**config.mk**
```make
export PLATFORM = ihp-sg13g2
export DESIGN_NAME = sw_debounce
export DESIGN_NICKNAME = d
export VERILOG_FILES = /design/src/rtl/sw_debounce.sv
export SDC_FILE = /design/constraint.sdc
export NUM_CORES = 1
export LEC_CHECK = 0
export ABC_AREA = 1
export BUFFER_PORTS_ARGS = -buffer_cell sg13g2_buf_2
export CORE_MARGIN = 20
export CORE_UTILIZATION = 45
export CTS_CLUSTER_DIAMETER = 30
export DETAILED_ROUTE_END_ITERATION = 16
export GPL_TIMING_DRIVEN = 0
export HOLD_SLACK_MARGIN = 0.06
export PLACE_DENSITY = 0.72
export SETUP_SLACK_MARGIN = 0.2
export SLEW_MARGIN = 20
export SYNTH_ARGS = -nofsm -noshare
export SYNTH_HDL_FRONTEND = slang
export SYNTH_SLANG_ARGS = --single-unit
```
**constraint.sdc**
```tcl
create_clock -name CLOCK_50 -period 3.9 [get_ports CLOCK_50]
set_input_delay 0.78 -clock CLOCK_50 [delete_from_list [all_inputs] [get_ports CLOCK_50]]
set_output_delay 0.78 -clock CLOCK_50 [all_outputs]
set_load 0.005 [all_outputs]
```
**src/rtl/sw_debounce.sv**
```systemverilog
// Ten-channel slide-switch debouncer.
// Each raw switch level passes through a two-flop synchronizer. A per-bit
// counter then measures how long the synchronized level has disagreed with
// the debounced output. The output bit only follows the synchronized level
// after DEBOUNCE_CYCLES consecutive disagreeing edges. A registered strobe
// and mask report which bits updated at the most recent edge.
module sw_debounce #(
  parameter int unsigned DEBOUNCE_CYCLES = 500000
) (
  input  logic       CLOCK_50,
  input  logic       reset,
  input  logic [9:0] SW_raw,
  output logic [9:0] SW,
  output logic       changed,
  output logic [9:0] change_mask
);

  // Counter width is ceil(log2(DEBOUNCE_CYCLES)).
  // The counter never needs to hold DEBOUNCE_CYCLES itself.
  localparam int unsigned CW = (DEBOUNCE_CYCLES > 1) ? $clog2(DEBOUNCE_CYCLES) : 1;
  localparam logic [CW-1:0] CNT_MAX = CW'(DEBOUNCE_CYCLES - 1);
  localparam logic [CW-1:0] CNT_ZERO = {CW{1'b0}};
  localparam logic [CW-1:0] CNT_ONE = CW'(1);

  logic [9:0]    s1_r;
  logic [9:0]    s2_r;
  logic [CW-1:0] cnt_r    [10];
  logic [CW-1:0] cnt_next [10];
  logic [9:0]    sw_next;
  logic [9:0]    mask_next;

  // Per-bit debounce decision: clear on agreement, count on disagreement, accept at terminal count
  always_comb begin
    for (int i = 0; i < 10; i++) begin
      cnt_next[i]  = cnt_r[i];
      sw_next[i]   = SW[i];
      mask_next[i] = 1'b0;
      if (s2_r[i] == SW[i]) begin
        cnt_next[i] = CNT_ZERO;
      end else if (cnt_r[i] == CNT_MAX) begin
        // Terminal count: accept the new level and restart the counter.
        // Restarting also means the counter can never wrap.
        sw_next[i]   = s2_r[i];
        cnt_next[i]  = CNT_ZERO;
        mask_next[i] = 1'b1;
      end else begin
        cnt_next[i] = cnt_r[i] + CNT_ONE;
      end
    end
  end

  // State registers: synchronizer chain, counters, stable outputs and change strobe
  always_ff @(posedge CLOCK_50) begin
    if (reset) begin
      s1_r        <= 10'h000;
      s2_r        <= 10'h000;
      SW          <= 10'h000;
      change_mask <= 10'h000;
      changed     <= 1'b0;
      for (int i = 0; i < 10; i++) begin
        cnt_r[i] <= CNT_ZERO;
      end
    end else begin
      // s1 -> s2 is a direct flop-to-flop path for metastability settling.
      s1_r        <= SW_raw;
      s2_r        <= s1_r;
      SW          <= sw_next;
      change_mask <= mask_next;
      changed     <= |mask_next;
      for (int i = 0; i < 10; i++) begin
        cnt_r[i] <= cnt_next[i];
      end
    end
  end

endmodule

```
**ihp-sg13g2_excerpts/config.mk**
```make
# Excerpt of ihp-sg13g2/config.mk
# The design's config.mk overrides what is set with ?=.
export DONT_USE_CELLS += \
sg13g2_lgcp_1 \
sg13g2_sighold \
sg13g2_slgcp_1 \
sg13g2_dfrbp_2
export CORE_MARGIN ?= 17.5
export PLACE_DENSITY ?= 0.65
export MIN_ROUTING_LAYER    ?= Metal2
export MAX_ROUTING_LAYER    ?= Metal5
```
**ihp-sg13g2_excerpts/tech.lef**
```lef
# Excerpt of ihp-sg13g2/lef/sg13g2_tech.lef
LAYER Metal2
  TYPE ROUTING ;
  DIRECTION VERTICAL ;
  PITCH 0.48 ;
  WIDTH 0.20 ;
END Metal2
LAYER Metal3
  TYPE ROUTING ;
  DIRECTION HORIZONTAL ;
  PITCH 0.42 ;
  WIDTH 0.20 ;
END Metal3
LAYER Metal4
  TYPE ROUTING ;
  DIRECTION VERTICAL ;
  PITCH 0.48 ;
  WIDTH 0.20 ;
END Metal4
LAYER Metal5
  TYPE ROUTING ;
  DIRECTION HORIZONTAL ;
  PITCH 0.42 ;
  WIDTH 0.20 ;
END Metal5
# Excerpt of ihp-sg13g2/lef/sg13g2_stdcell.lef
SITE CoreSite
  CLASS CORE ;
  SIZE 0.48 BY 3.78 ;
END CoreSite
```
**ihp-sg13g2_excerpts/setRC.tcl**
```tcl
# Excerpt of ihp-sg13g2/setRC.tcl
# kohm/um and pF/um, for estimates until the routed wires are extracted.
set_layer_rc -layer Metal2 -resistance 2.53519E-03 -capacitance 1.69121E-04
set_layer_rc -layer Metal3 -resistance 1.54329E-03 -capacitance 1.82832E-04
set_layer_rc -layer Metal4 -resistance 6.31424E-04 -capacitance 1.66454E-04
set_layer_rc -layer Metal5 -resistance 6.84051E-04 -capacitance 8.57431E-05
set_wire_rc -signal -resistance 2.07259E-03 -capacitance 1.73072E-04
set_wire_rc -clock -resistance 2.48603E-03 -capacitance 1.44812E-04
```
**ihp-sg13g2_excerpts/cells.lib**
```liberty
/* An excerpt, not the whole library; the values are those that the flow read. Cells: for some kinds
   of gate, the type with the most instances after synthesis of run 1. It also covers part of the
   worst setup path after synthesis of run 1. Some of that path's arcs have their delay table, in
   full. Other cells, attributes and tables are omitted. */
/* ihp-sg13g2/lib/sg13g2_stdcell_typ_1p20V_25C.lib */
library (sg13g2_stdcell_typ_1p20V_25C) {
  delay_model : table_lookup;
  capacitive_load_unit (1,pf);
  leakage_power_unit : "1pW";
  time_unit : "1ns";
  voltage_unit : "1V";
  input_threshold_pct_fall : 50;
  input_threshold_pct_rise : 50;
  nom_temperature : 25;
  nom_voltage : 1.2;
  output_threshold_pct_fall : 50;
  output_threshold_pct_rise : 50;
  slew_lower_threshold_pct_fall : 20;
  slew_lower_threshold_pct_rise : 20;
  slew_upper_threshold_pct_fall : 80;
  slew_upper_threshold_pct_rise : 80;
  operating_conditions (sg13g2_stdcell_typ_1p20V_25C) {
    process : 1;
    temperature : 25;
    voltage : 1.2;
  }
  lu_table_template (TIMING_DELAY_7x7ds1) {
    variable_1 : input_net_transition;
    variable_2 : total_output_net_capacitance;
  }
  cell (sg13g2_a21oi_1) {
    area : 9.072;
    cell_leakage_power : 114.477;
    pin (Y) {
      direction : "output";
      function : "!((A1*A2)+B1)";
    }
    pin (A1) {
      direction : "input";
      capacitance : 0.00301392;
    }
    pin (A2) {
      direction : "input";
      capacitance : 0.00304949;
    }
    pin (B1) {
      direction : "input";
      capacitance : 0.00287829;
    }
  }
  cell (sg13g2_buf_1) {
    area : 7.2576;
    pin (X) {
      direction : "output";
      function : "A";
      timing () {
        related_pin : "A";
        timing_sense : positive_unate;
        timing_type : combinational;
        cell_fall (TIMING_DELAY_7x7ds1) {
          index_1 ("0.0186, 0.0966, 0.174, 0.3294, 0.6408, 1.263, 2.5074");
          index_2 ("0.001, 0.0234, 0.039, 0.0648, 0.108, 0.18, 0.3");
          values ( \
            "0.0526983, 0.107891, 0.142774, 0.200168, 0.296146, 0.455843, 0.722237", \
            "0.0854813, 0.142136, 0.177085, 0.234525, 0.330515, 0.491617, 0.756459", \
            "0.105421, 0.163464, 0.198522, 0.256115, 0.352066, 0.511884, 0.778005", \
            "0.132725, 0.194589, 0.229552, 0.287209, 0.383192, 0.54323, 0.809102", \
            "0.16867, 0.237272, 0.27227, 0.32979, 0.425438, 0.585066, 0.851331", \
            "0.212305, 0.292907, 0.329177, 0.387075, 0.482603, 0.641712, 0.908017", \
            "0.262584, 0.362418, 0.402889, 0.463657, 0.559591, 0.719389, 0.985341" \
          );
        }
      }
    }
    pin (A) {
      direction : "input";
      capacitance : 0.00226339;
    }
  }
  cell (sg13g2_dfrbpq_1) {
    area : 48.9888;
    cell_leakage_power : 510.516;
    pin (Q) {
      direction : "output";
      function : "IQ";
    }
    pin (CLK) {
      direction : "input";
      capacitance : 0.00276968;
    }
    pin (D) {
      direction : "input";
      capacitance : 0.00141962;
    }
    pin (RESET_B) {
      direction : "input";
      capacitance : 0.00508666;
    }
    ff (IQ,IQN) {
      clear : "RESET_B'";
      clocked_on : "CLK";
      next_state : "D";
    }
  }
  cell (sg13g2_inv_1) {
    area : 5.4432;
    cell_leakage_power : 63.0032;
    pin (Y) {
      direction : "output";
      function : "!(A)";
    }
    pin (A) {
      direction : "input";
      capacitance : 0.00286745;
    }
  }
  cell (sg13g2_nand2_1) {
    area : 7.2576;
    cell_leakage_power : 81.2456;
    pin (Y) {
      direction : "output";
      function : "!(A*B)";
    }
    pin (A) {
      direction : "input";
      capacitance : 0.00288593;
    }
    pin (B) {
      direction : "input";
      capacitance : 0.00297812;
    }
  }
  cell (sg13g2_nand3b_1) {
    area : 12.7008;
    pin (Y) {
      direction : "output";
      function : "!(!A_N*B*C)";
      timing () {
        related_pin : "C";
        timing_sense : negative_unate;
        timing_type : combinational;
        cell_fall (TIMING_DELAY_7x7ds1) {
          index_1 ("0.0186, 0.0966, 0.174, 0.3294, 0.6408, 1.263, 2.5074");
          index_2 ("0.001, 0.0234, 0.039, 0.0648, 0.108, 0.18, 0.3");
          values ( \
            "0.0602347, 0.196311, 0.289526, 0.443685, 0.701302, 1.13078, 1.84671", \
            "0.0852217, 0.226951, 0.320666, 0.475036, 0.733121, 1.16292, 1.87931", \
            "0.10193, 0.253028, 0.347963, 0.502714, 0.761096, 1.19073, 1.90678", \
            "0.125252, 0.297875, 0.3982, 0.556315, 0.81563, 1.24579, 1.96327", \
            "0.156048, 0.372453, 0.48493, 0.655241, 0.923731, 1.35708, 2.07363", \
            "0.194118, 0.488339, 0.623842, 0.820704, 1.115, 1.57035, 2.29791", \
            "0.252543, 0.653643, 0.835225, 1.07949, 1.42691, 1.93549, 2.71271" \
          );
        }
      }
    }
    pin (A_N) {
      direction : "input";
      capacitance : 0.00222256;
    }
    pin (B) {
      direction : "input";
      capacitance : 0.00297309;
    }
    pin (C) {
      direction : "input";
      capacitance : 0.00298984;
    }
  }
  cell (sg13g2_nor2_1) {
    area : 7.2576;
    cell_leakage_power : 82.9235;
    pin (Y) {
      direction : "output";
      function : "!(A+B)";
    }
    pin (A) {
      direction : "input";
      capacitance : 0.00304068;
    }
    pin (B) {
      direction : "input";
      capacitance : 0.00291906;
    }
  }
  cell (sg13g2_nor3_1) {
    area : 9.072;
    pin (Y) {
      direction : "output";
      function : "!(A+B+C)";
      timing () {
        related_pin : "C";
        timing_sense : negative_unate;
        timing_type : combinational;
        cell_rise (TIMING_DELAY_7x7ds1) {
          index_1 ("0.0186, 0.0966, 0.174, 0.3294, 0.6408, 1.263, 2.5074");
          index_2 ("0.001, 0.0234, 0.039, 0.0648, 0.108, 0.18, 0.3");
          values ( \
            "0.05497, 0.255903, 0.392517, 0.618077, 0.995398, 1.62475, 2.67217", \
            "0.079928, 0.28532, 0.42247, 0.648649, 1.02742, 1.6559, 2.70405", \
            "0.0963977, 0.315647, 0.452484, 0.678887, 1.0568, 1.68655, 2.73439", \
            "0.11943, 0.375461, 0.516709, 0.74326, 1.12112, 1.75048, 2.79877", \
            "0.152682, 0.473243, 0.633798, 0.873176, 1.25466, 1.88333, 2.93113", \
            "0.200094, 0.611651, 0.809913, 1.09075, 1.50509, 2.14683, 3.19143", \
            "0.268871, 0.802406, 1.05985, 1.41127, 1.91209, 2.6306, 3.7215" \
          );
        }
      }
    }
    pin (A) {
      direction : "input";
      capacitance : 0.00301098;
    }
    pin (B) {
      direction : "input";
      capacitance : 0.00302226;
    }
    pin (C) {
      direction : "input";
      capacitance : 0.00289876;
    }
  }
}
```
**Use of the excerpt's cells after synthesis of run 1**

Instances and area:

| cell | number | total area (µm²) |
|---|---|---|
| dfrbpq_1 | 231 | 11316.4 |
| nor2_1 | 229 | 1662.0 |
| inv_1 | 174 | 947.1 |
| nor3_1 | 165 | 1496.9 |
| nand2_1 | 94 | 682.2 |
| a21oi_1 | 19 | 172.4 |
| buf_1 | 16 | 116.1 |
| nand3b_1 | 3 | 38.1 |
| other types (20) | 220 | 2480.2 |
| total | 1151 | 18911.4 |

**Worst setup path after synthesis of run 1, arc by arc**

Ideal clock, no wire load.

- Kind: in2reg
- Input arrival: 0.7800 ns

Arcs:

| cell | arc | edges | input transition (ns) | fanout | output load (pF) | arc delay (ns) |
|---|---|---|---|---|---|---|
| buf_1 | A->X | fall->fall | 0.0000 | 8 | 0.0226 | 0.0978 |
| inv_1 | A->Y | fall->rise | 0.0773 | 8 | 0.0230 | 0.1152 |
| buf_1 | A->X | rise->rise | 0.1062 | 10 | 0.0328 | 0.1782 |
| nand3b_1 | C->Y | rise->fall | 0.1419 | 1 | 0.0022 | 0.1031 |
| buf_1 | A->X | fall->fall | 0.0554 | 10 | 0.0286 | 0.1356 |
| buf_1 | A->X | fall->fall | 0.0954 | 10 | 0.0287 | 0.1535 |
| nor3_1 | C->Y | fall->rise | 0.0961 | 1 | 0.0014 | 0.0835 |

- Data arrival time: 1.6469 ns
- Required time: 3.7679 ns
- Path slack: 2.1210 ns

==> results_dict.tcl, run 1 <==
set metrics [dict create \
    status "finished with violations" \
    violations "max-fanout violations" \
    floorplan.die.width_um 245 \
    metal2_length_um 16130 \
    post-route-period-util 0.5526 \
    path_clk_slew_ns 0.02 \
    vdd_ir_drop_max_v 0.004354 \
    hpwl_um 19890 \
    setup_viol 0 \
    grt_pass1_wl_um 46160 \
    core_mm2 0.04097 \
    grt_pass1_vias 7906 \
    grt-ovfl-total 0 \
    cp.arrival_ns 2.39 \
    cts_made_buffers 81 \
    placed_area_mm2 0.02097 \
    startpoint_type "primary input" \
    drtPass1Iterations 4 \
    power_density_mw_per_mm2 300.5 \
    yosys-top-cells-area "dfrbpq_1 60%, nor2_1 8.8%, nor3_1 7.9%" \
    cts_resized 0 \
    cts_tree "done" \
    grt_max_degree 17 \
    vias 7685 \
    drv_fanout 1 \
    netlist_area_mm2 0.01891 \
    dr.first_iter.drc_count 299 \
    seq_area_frac_synth 0.5984 \
    endpoint_kind "flip-flop" \
    tapcell.inserted 0 \
    cts.sinks 231 \
    synth_cell_types 28 \
    syn_avg_cell_area_um2 16.43 \
    fin_ws_ns 1.745 \
    synth.most_common_cell "dfrbpq_1" \
    synthToLayoutAreaGrowth_pct 32.11 \
    place.gp.congestion 0.4869 \
    slew_viol_final 0 \
    layout.nets 1522 \
    maxCapViolations 0 \
    rsz0062_at_grt "no" \
    dr_wl_metal3_um 10930 \
    hold-worst-slack_ns 0.2517 \
    clockBufferDepth 3 \
    design_area_mm2 0.02498 \
    finalNonFillerCells 1543 \
    dp_slack_ns 1.288 \
    fin_worst_skew_ns 0.005824 \
    clockRootBuffer "buf_8" \
    row_count 53 \
    routedWlPerCell_um 17.74 \
    synth_seq_cells 231 \
    grtUsageTotal 0.06239 \
    cts-htree-levels 4 \
    dr_wl_metal4_um 314 \
    synth_common_cells "231 x dfrbpq_1, 229 x nor2_1, 174 x inv_1" \
    cp.required_ns 4.14 \
    path_max_fanout 8 \
    worstMarginPinSlew_ns 0.3081 \
    place_inst 1427 \
    port_buffers 31 \
    synth_warnings 1 \
    slew_headroom 0.8771 \
    antenna_found_initial 0 \
    n_antenna_cell 0 \
    leakagePower_uw 1.170 \
    vias_per_cell 4.981 \
    wl_um 27370 \
    fin_crit_ns 2.155 \
    synth_top_area_share 0.5984 \
    hold_viol 0 \
    synth_top_flop_cell "dfrbpq_1" \
    setup_tns_ns 0 \
    postCtsSetupBuffers 0 \
    layout-drive-gt1-share 0.1348 \
    fmax_mhz 464.0 \
    netlist_instances 1151 \
    die-area_mm2 0.06003 \
    start_util 0.4616 \
    hold_class "reg2reg" \
    path_class "in2reg" \
    clk_latency_ns 0.38 \
    cts_hold_buf 0 \
    die_h_um 245 \
    ioPinCount 33 \
    netlist.top_cell.by_area "dfrbpq_1" \
    drcViolationCount 0 \
    ant_nets 0 \
]
## sequential cells by signal, indices dropped and copies added (netlist names)
register     flops
SW              10
change_mask     10
changed          1
s2_r            10
cnt_r          190
s1_r            10
## kinds of logic (layout without fill, tap and decap cells)
group	Yosys count	after routing	share of synthesized area
AO/OA/AOI/OAI	39	39	0.01890
AND/OR/NAND/NOR	676	676	0.3154
XOR/XNOR	14	14	0.01075
other	1	231	0.0003838
buffers and inverters	190	352	0.05622
flip-flops	231	231	0.5984
## through the flow
| stage | utilization | power, uW |
|---|---|---|
| 2_1_floorplan | - | 3294 |
| 3_3_place_gp | 0.5093 | 3307 |
| 3_5_place_dp | 0.5119 | 3310 |
| 4_1_cts | 0.6099 | 7539 |
| 5_1_grt | 0.6099 | 7676 |
| 6_report | 0.6099 | 7507 |
## routing by layer
layer,up-vias,track usage,part of all wire
Metal5,-,0,0
Metal2,3197,0.1621,0.59
Metal4,0,0,0.011
Metal3,72,0.09483,0.40
Metal1,4416,-,-
## final cells by class
class | instances | area (um^2)
Fill cell | 2024 | 15980
Sequential cell | 231 | 11320
Multi-Input combinational cell | 729 | 6525
Clock buffer | 89 | 3841
Tie cell | 231 | 1677
Inverter | 174 | 947.1
Timing Repair Buffer | 46 | 390.1
Clock inverter | 27 | 172.4
Buffer | 16 | 116.1
## cells in the final DEF (no fill, tap or decap), types with 3 or more instances in the layout
cell type / n
buf_8: 9
nand4_1: 19
nor3_1: 165
xor2_1: 9
nor2_1: 229
and2_1: 3
nor2b_2: 27
dfrbpq_1: 231
nor3_2: 19
nor2_2: 7
nor4_1: 20
nand2b_1: 3
nand2_1: 94
o21ai_1: 18
nand3b_1: 3
a21oi_1: 19
buf_1: 31
nor2b_1: 35
nand2_2: 20
xnor2_1: 5
nand3_1: 25
inv_2: 11
buf_2: 31
inv_1: 189
tiehi: 231
buf_16: 80
## path summary, 6_finish.rpt
kind                     from            to  slack [ns]  depth (start not counted)
setup / recovery        reset   cnt_r[0][8]        1.74                         10
hold / removal        s1_r[7]       s2_r[7]        0.25                          1
setup reg to reg  cnt_r[9][0]  cnt_r[9][17]        2.01                         15
hold reg to reg       s1_r[7]       s2_r[7]        0.25                          1
## power by group
part / switching [uW] / internal, uW
Sequential: 3.60 / 3230
Combinational: 48.0 / 13.2
Clock: 1050 / 3160
Total: 1100 / 6400
## critical path: stages
cell and delay (ns):
buf_1 0.14, inv_1 0.23, buf_1 0.17, buf_1 0.26, nand3b_1 0.13, buf_1 0.12, buf_1 0.15, buf_1 0.12
buf_1 0.16, nor3_1 0.12
(Power assumes the default switching activity.)
==> inputs of run 2 (changes only) <==
--- a/config.mk
+++ b/config.mk
@@ -13,7 +13,7 @@
 export DETAILED_ROUTE_END_ITERATION = 16
 export GPL_TIMING_DRIVEN = 0
 export HOLD_SLACK_MARGIN = 0.06
-export PLACE_DENSITY = 0.72
+export PLACE_DENSITY = 0.75
 export SETUP_SLACK_MARGIN = 0.2
 export SLEW_MARGIN = 20
 export SYNTH_ARGS = -nofsm -noshare
==> constraint.sdc (replaced) <==
create_clock -name CLOCK_50 -period 1.94 [get_ports CLOCK_50]
set_input_delay 0.388 -clock CLOCK_50 [delete_from_list [all_inputs] [get_ports CLOCK_50]]
set_output_delay 0.388 -clock CLOCK_50 [all_outputs]
set_load 0.005 [all_outputs]
==> results_dict.tcl, run 2 (same netlist as run 1, synthesis figures left out) <==
set metrics [dict create \
    hold_viol 0 \
    min-delay-start "SW_raw[1]" \
    endpoint_kind "flip-flop" \
    hold_class "in2reg" \
    cts.sinks 231 \
    fin_worst_skew_ns 0.005985 \
    fin_ws_ns 0.2003 \
    n_antenna_cell 0 \
    slew_headroom 0.9080 \
    r2r-end "cnt_r[6][17]" \
    vdd_ir_drop_max_v 0.007906 \
    rsz0062_at_grt "yes" \
    tapcell.inserted 0 \
    layout.nets 1690 \
    power_density_mw_per_mm2 570.4 \
    grt_busiest_layer "Metal2" \
    clk_latency_ns 0.39 \
    final_cell_mix "231 x tiehi, 224 x nor2_1, 217 x dfrbpq_1, 186 x inv_1, 182 x buf_1" \
    cts_tree "done" \
    largest_register_ffs 190 \
    final_common_cell "tiehi" \
    synthToLayoutAreaGrowth_pct 40.21 \
    path_class "reg2reg" \
    drv_fanout 1 \
    grt-ovfl-total 0 \
    vias_per_cell 4.999 \
    drcViolationCount 0 \
    routedWlPerCell_um 18.48 \
    rrSetupSlack_ns 0.20 \
    grtUsageTotal 0.06620 \
    dr_wl_metal4_um 873 \
    n_fill_cell 1915 \
    cp.arrival_ns 2.01 \
    startpoint_type "flip-flop" \
    grt_pass1_wl_um 48830 \
    wl_um 31740 \
    cp.required_ns 2.21 \
    setup_viol 0 \
    cts-htree-levels 4 \
    port_buffers 31 \
    path_clk_slew_ns 0.02 \
    clockRootBuffer "buf_8" \
    floorplan.die.width_um 245 \
    fmax_mhz 574.8 \
    post-route-period-util 0.8967 \
    hold_path_end "s1_r[1]" \
    fin_crit_ns 1.740 \
    maxCapViolations 0 \
    row_count 53 \
    violations "max-fanout violations" \
    dr.first_iter.drc_count 356 \
    final_core_util 0.6473 \
    worstMarginPinSlew_ns 0.2308 \
    hpwl_um 20350 \
    path_max_fanout 4 \
    metal2_usage 0.1782 \
    metal2_length_um 19220 \
    antenna_found_initial 0 \
    grt_max_degree 17 \
    drtPass1Iterations 5 \
    gr-usage-metal3 0.09506 \
    slew_viol_final 0 \
    die_h_um 245 \
    layout-drive-gt1-share 0.1695 \
    dr_wl_metal3_um 11640 \
    dp_slack_ns -0.2844 \
    core_mm2 0.04097 \
    holdPathStages 2 \
    regMostFlops "cnt_r" \
    reg2reg_from "cnt_r[6][0]" \
    ioPinCount 33 \
    grt_pass1_vias 8287 \
    cts_made_buffers 80 \
    leakagePower_uw 1.099 \
    vias 8583 \
    ant_nets 0 \
    place.gp.congestion 0.4872 \
    clockBufferDepth 3 \
    status "finished with violations" \
    start_util 0.4616 \
    globalRoutemetal4Util 0.0009371 \
    die-area_mm2 0.06003 \
    worstRegToRegCells 14 \
]
[run 2: changes by cell type in the layout (fill, tap and decap cells not counted), moves of 6 or more]
cell,change
nor3_2,+6
nor3_1,-6
nand2_1,-30
nand2_2,+30
dfrbpq_1,-14
buf_1,+151
buf_2,+16
inv_2,+7
dfrbpq_2,+14
[run 2: power by group]
group,switching [uW],internal [uW],total [uW]
sequential,7.67,6490,6500
clock,2160,6340,8500
combinational,101,27.8,129
[run 2: repair_timing]
item                                    4_1_cts  5_1_grt
hold buffers                                  0        0
pin swaps                                    25       58
setup buffers                                54      115
cloned                                        0        0
endpoints found under the setup margin       34       89
resized for setup                             6       72
[run 2: cell type report]
cell class              count  area, um^2  area share
plain buffers              16       116.1    0.004379
clock buffers              87        3816      0.1439
clock inverters            34       225.0    0.008485
inverters                 174       961.6     0.03627
multi-input cells         729        6710      0.2530
flip-flops and latches    231       11340      0.4277
tie cells                 231        1677     0.06323
repair buffers            215        1669     0.06295
[run 2: worst max-delay path by stage]
stage / end / slack (ns) / cells past startpoint / from
finish: cnt_r[6][17] / 0.20 / 14 / cnt_r[6][0]
global route: cnt_r[6][17] / 0.04 / 14 / cnt_r[6][0]
CTS: cnt_r[5][18] / 0.19 / 16 / cnt_r[5][0]
detailed placement: cnt_r[0][8] / -0.28 / 10 / reset
global placement: cnt_r[0][8] / -0.09 / 7 / reset
floorplan: cnt_r[3][18] / 0.39 / 11 / cnt_r[3][0]
[run 2: routing by layer]
layer	share of wire	vias to the layer above
Metal2	0.61	3664
Metal5	0	-
Metal4	0.028	0
Metal3	0.37	178
Metal1	-	4741
[run 2: worst max-delay path, cell delays in order, from the launching register on]
cell and delay, ns:
dfrbpq_2 0.19, nand2_2 0.06, nor2b_2 0.08, nand2_2 0.07, nor2_2 0.10, nand2_2 0.07
nor2_2 0.11, nand2_2 0.08, nor2b_2 0.08, nand4_1 0.15, nor4_2 0.25, nand3_1 0.21
buf_1 0.11, nand2_1 0.04, nor2_1 0.04
[run 2: stage by stage]
| stage | hold WS (ns) | area [um^2] | total power (uW) | TNS [ns] | instances |
|---|---|---|---|---|---|
| 6_report | 0.1568 | 26520 | 15120 | 0 | 1717 |
| 2_1_floorplan | 0.2456 | 20580 | 6622 | 0 | 1381 |
| 5_1_grt | 0.1251 | 26520 | 15440 | 0 | 1717 |
| 4_1_cts | 0.1312 | 25430 | 15170 | 0 | 1602 |
| 3_5_place_dp | 0.2480 | 20970 | 6655 | -2.412 | 1427 |
| 3_3_place_gp | 0.2479 | 20860 | 6648 | -0.6262 | 1412 |
==> inputs of run 3 (changes only) <==
--- a/config.mk
+++ b/config.mk
@@ -5,15 +5,16 @@
 export SDC_FILE = /design/constraint.sdc
 export NUM_CORES = 1
 export LEC_CHECK = 0
-export ABC_AREA = 1
 export BUFFER_PORTS_ARGS = -buffer_cell sg13g2_buf_2
+export CELL_PAD_IN_SITES_DETAIL_PLACEMENT = 0
+export CELL_PAD_IN_SITES_GLOBAL_PLACEMENT = 2
 export CORE_MARGIN = 20
-export CORE_UTILIZATION = 45
+export CORE_UTILIZATION = 39
 export CTS_CLUSTER_DIAMETER = 30
 export DETAILED_ROUTE_END_ITERATION = 16
 export GPL_TIMING_DRIVEN = 0
 export HOLD_SLACK_MARGIN = 0.06
-export PLACE_DENSITY = 0.75
+export PLACE_DENSITY = 0.87
 export SETUP_SLACK_MARGIN = 0.2
 export SLEW_MARGIN = 20
 export SYNTH_ARGS = -nofsm -noshare
==> results_dict.tcl, run 3 <==
set metrics [dict create \
    dr_wl_metal4_um 142 \
    drtPass1Iterations 4 \
    fin_worst_skew_ns 0.005774 \
    synth_cell_types 29 \
    slew_headroom 0.8482 \
    cts-htree-levels 4 \
    cp.arrival_ns 1.84 \
    start_util 0.3994 \
    cp.required_ns 2.20 \
    fmax_mhz 633.1 \
    netlist_area_mm2 0.01963 \
    grtUsageTotal 0.05561 \
    setup_viol 0 \
    netlist_instances 1069 \
    die-area_mm2 0.06988 \
    largest_register_ffs 190 \
    yosys-top-cells-area "dfrbpq_1 58%, nor2_1 8.0%, xor2_1 7.1%" \
    dr.first_iter.drc_count 223 \
    antenna_found_initial 0 \
    clockBufferDepth 3 \
    synth_top_area_share 0.5765 \
    ant_nets 0 \
    hold_class "in2reg" \
    hpwl_um 20080 \
    grt_pass1_wl_um 46750 \
    core_mm2 0.04914 \
    dr_wl_metal3_um 11930 \
    maxCapViolations 0 \
    vias_per_cell 4.937 \
    hold_viol 0 \
    rsz0062_at_grt "no" \
    endpoint_kind "flip-flop" \
    n_fill_cell 2663 \
    placed_area_mm2 0.02175 \
    clockRootBuffer "buf_8" \
    path_max_fanout 8 \
    violations "max-fanout violations" \
    slew_viol_final 0 \
    worstMarginPinSlew_ns 0.3806 \
    cts.sinks 231 \
    ioPinCount 33 \
    netlist.top_cell.by_area "dfrbpq_1" \
    grt_pass1_vias 7815 \
    seq_area_frac_synth 0.5765 \
    metal2_length_um 16520 \
    final_cell_mix "231 x dfrbpq_1, 231 x tiehi, 215 x nor2_1, 97 x buf_16, 96 x xor2_1" \
    final_core_util 0.5426 \
    leakagePower_uw 1.585 \
    fin_crit_ns 1.579 \
    n_antenna_cell 0 \
    synth_warnings 1 \
    die_h_um 264.3 \
    vdd_ir_drop_max_v 0.01315 \
    floorplan.die.width_um 264.3 \
    regMostFlops "cnt_r" \
    place.gp.congestion 0.4723 \
    synth_top_flop_cell "dfrbpq_1" \
    routedWlPerCell_um 19.00 \
    wl_um 28590 \
    drv_fanout 1 \
    tapcell.inserted 0 \
    hold-worst-slack_ns 0.1527 \
    row_count 58 \
    cts_made_buffers 86 \
    drcViolationCount 0 \
    path_clk_slew_ns 0.02 \
    clk_latency_ns 0.39 \
    status "finished with violations" \
    grt_max_degree 17 \
    power_density_mw_per_mm2 618.4 \
    design_area_mm2 0.02667 \
    synthToLayoutAreaGrowth_pct 35.87 \
    synth_common_cells "231 x dfrbpq_1, 217 x nor2_1, 96 x xor2_1" \
    cts_tree "done" \
    startpoint_type "flip-flop" \
    layout-drive-gt1-share 0.1329 \
    synth_seq_cells 231 \
    port_buffers 32 \
    synth.most_common_cell "dfrbpq_1" \
    vias 7430 \
    layout.nets 1463 \
    dp_slack_ns -0.2036 \
    total_power_uw 16490 \
    post-route-period-util 0.8141 \
    fin_ws_ns 0.3606 \
    grt-ovfl-total 0 \
    syn_avg_cell_area_um2 18.36 \
    path_class "reg2reg" \
]
==> run 3: logic make-up after synthesis <==
| group | after synthesis | share of synthesized area |
|---|---|---|
| simple gates | 532 | 0.2359 |
| flops | 231 | 0.5765 |
| xor+xnor | 187 | 0.1383 |
| buf+inv | 95 | 0.03457 |
| compound gates | 18 | 0.009706 |
| mux | 5 | 0.004622 |
| other cells | 1 | 0.0003698 |
==> run 3: area by class of cell <==
type | count | area [um^2] | share of cell area
sequential | 231 | 11320 | 0.4243
multi-input combinational | 742 | 7655 | 0.2870
clock buffer | 102 | 4518 | 0.1694
tie | 231 | 1677 | 0.06287
timing repair buffer | 64 | 558.8 | 0.02096
buffer | 62 | 504.4 | 0.01891
clock inverter | 40 | 259.5 | 0.009729
inverter | 33 | 179.6 | 0.006736
==> run 3: worst max-delay path, stage by stage, from the launching register on <==
cell and delay, ns:
dfrbpq_1 0.22, nand4_1 0.11, buf_1 0.14, nor2_2 0.10, and4_1 0.16, buf_1 0.12
nand2b_1 0.09, buf_2 0.08, buf_2 0.13, buf_2 0.12, buf_2 0.13, nor2_1 0.06
==> run 3: timing repair <==
item / CTS / global route
pin swaps: 1 / 2
setup buffers: 2 / 7
resized for setup: 7 / 17
endpoints found under the setup margin: 44 / 80
hold buffers: 0 / 0
==> run 3: stage by stage <==
stage	cells	TNS (ns)
after floorplan	1299	0
after global placement	1331	0
after detailed placement	1354	-4.036
after CTS	1498	0
after global routing	1505	0
final	1505	0
==> run 3: path summary, 6_finish.rpt <==
| check | slack (ns) | depth (start not counted) | to | start |
|---|---|---|---|---|
| max reg2reg | 0.36 | 11 | cnt_r[3][12] | cnt_r[3][0] |
| min reg2reg | 0.25 | 1 | s2_r[4] | s1_r[4] |
| min | 0.15 | 2 | s1_r[0] | SW_raw[0] |
| max | 0.36 | 11 | cnt_r[3][12] | cnt_r[3][0] |
==> run 3: metal layers <==
layer,vias to the layer above,part of all wire,global-route usage
Metal1,4273,-,-
Metal2,3126,0.58,0.1393
Metal3,31,0.42,0.08837
Metal4,0,0.0050,0
Metal5,-,0,0
==> run 3: power breakdown <==
part	switching [uW]	internal, uW	total, uW
Clock	2370	7490	9860
Sequential	9.11	6490	6500
Combinational	96.3	34.4	131
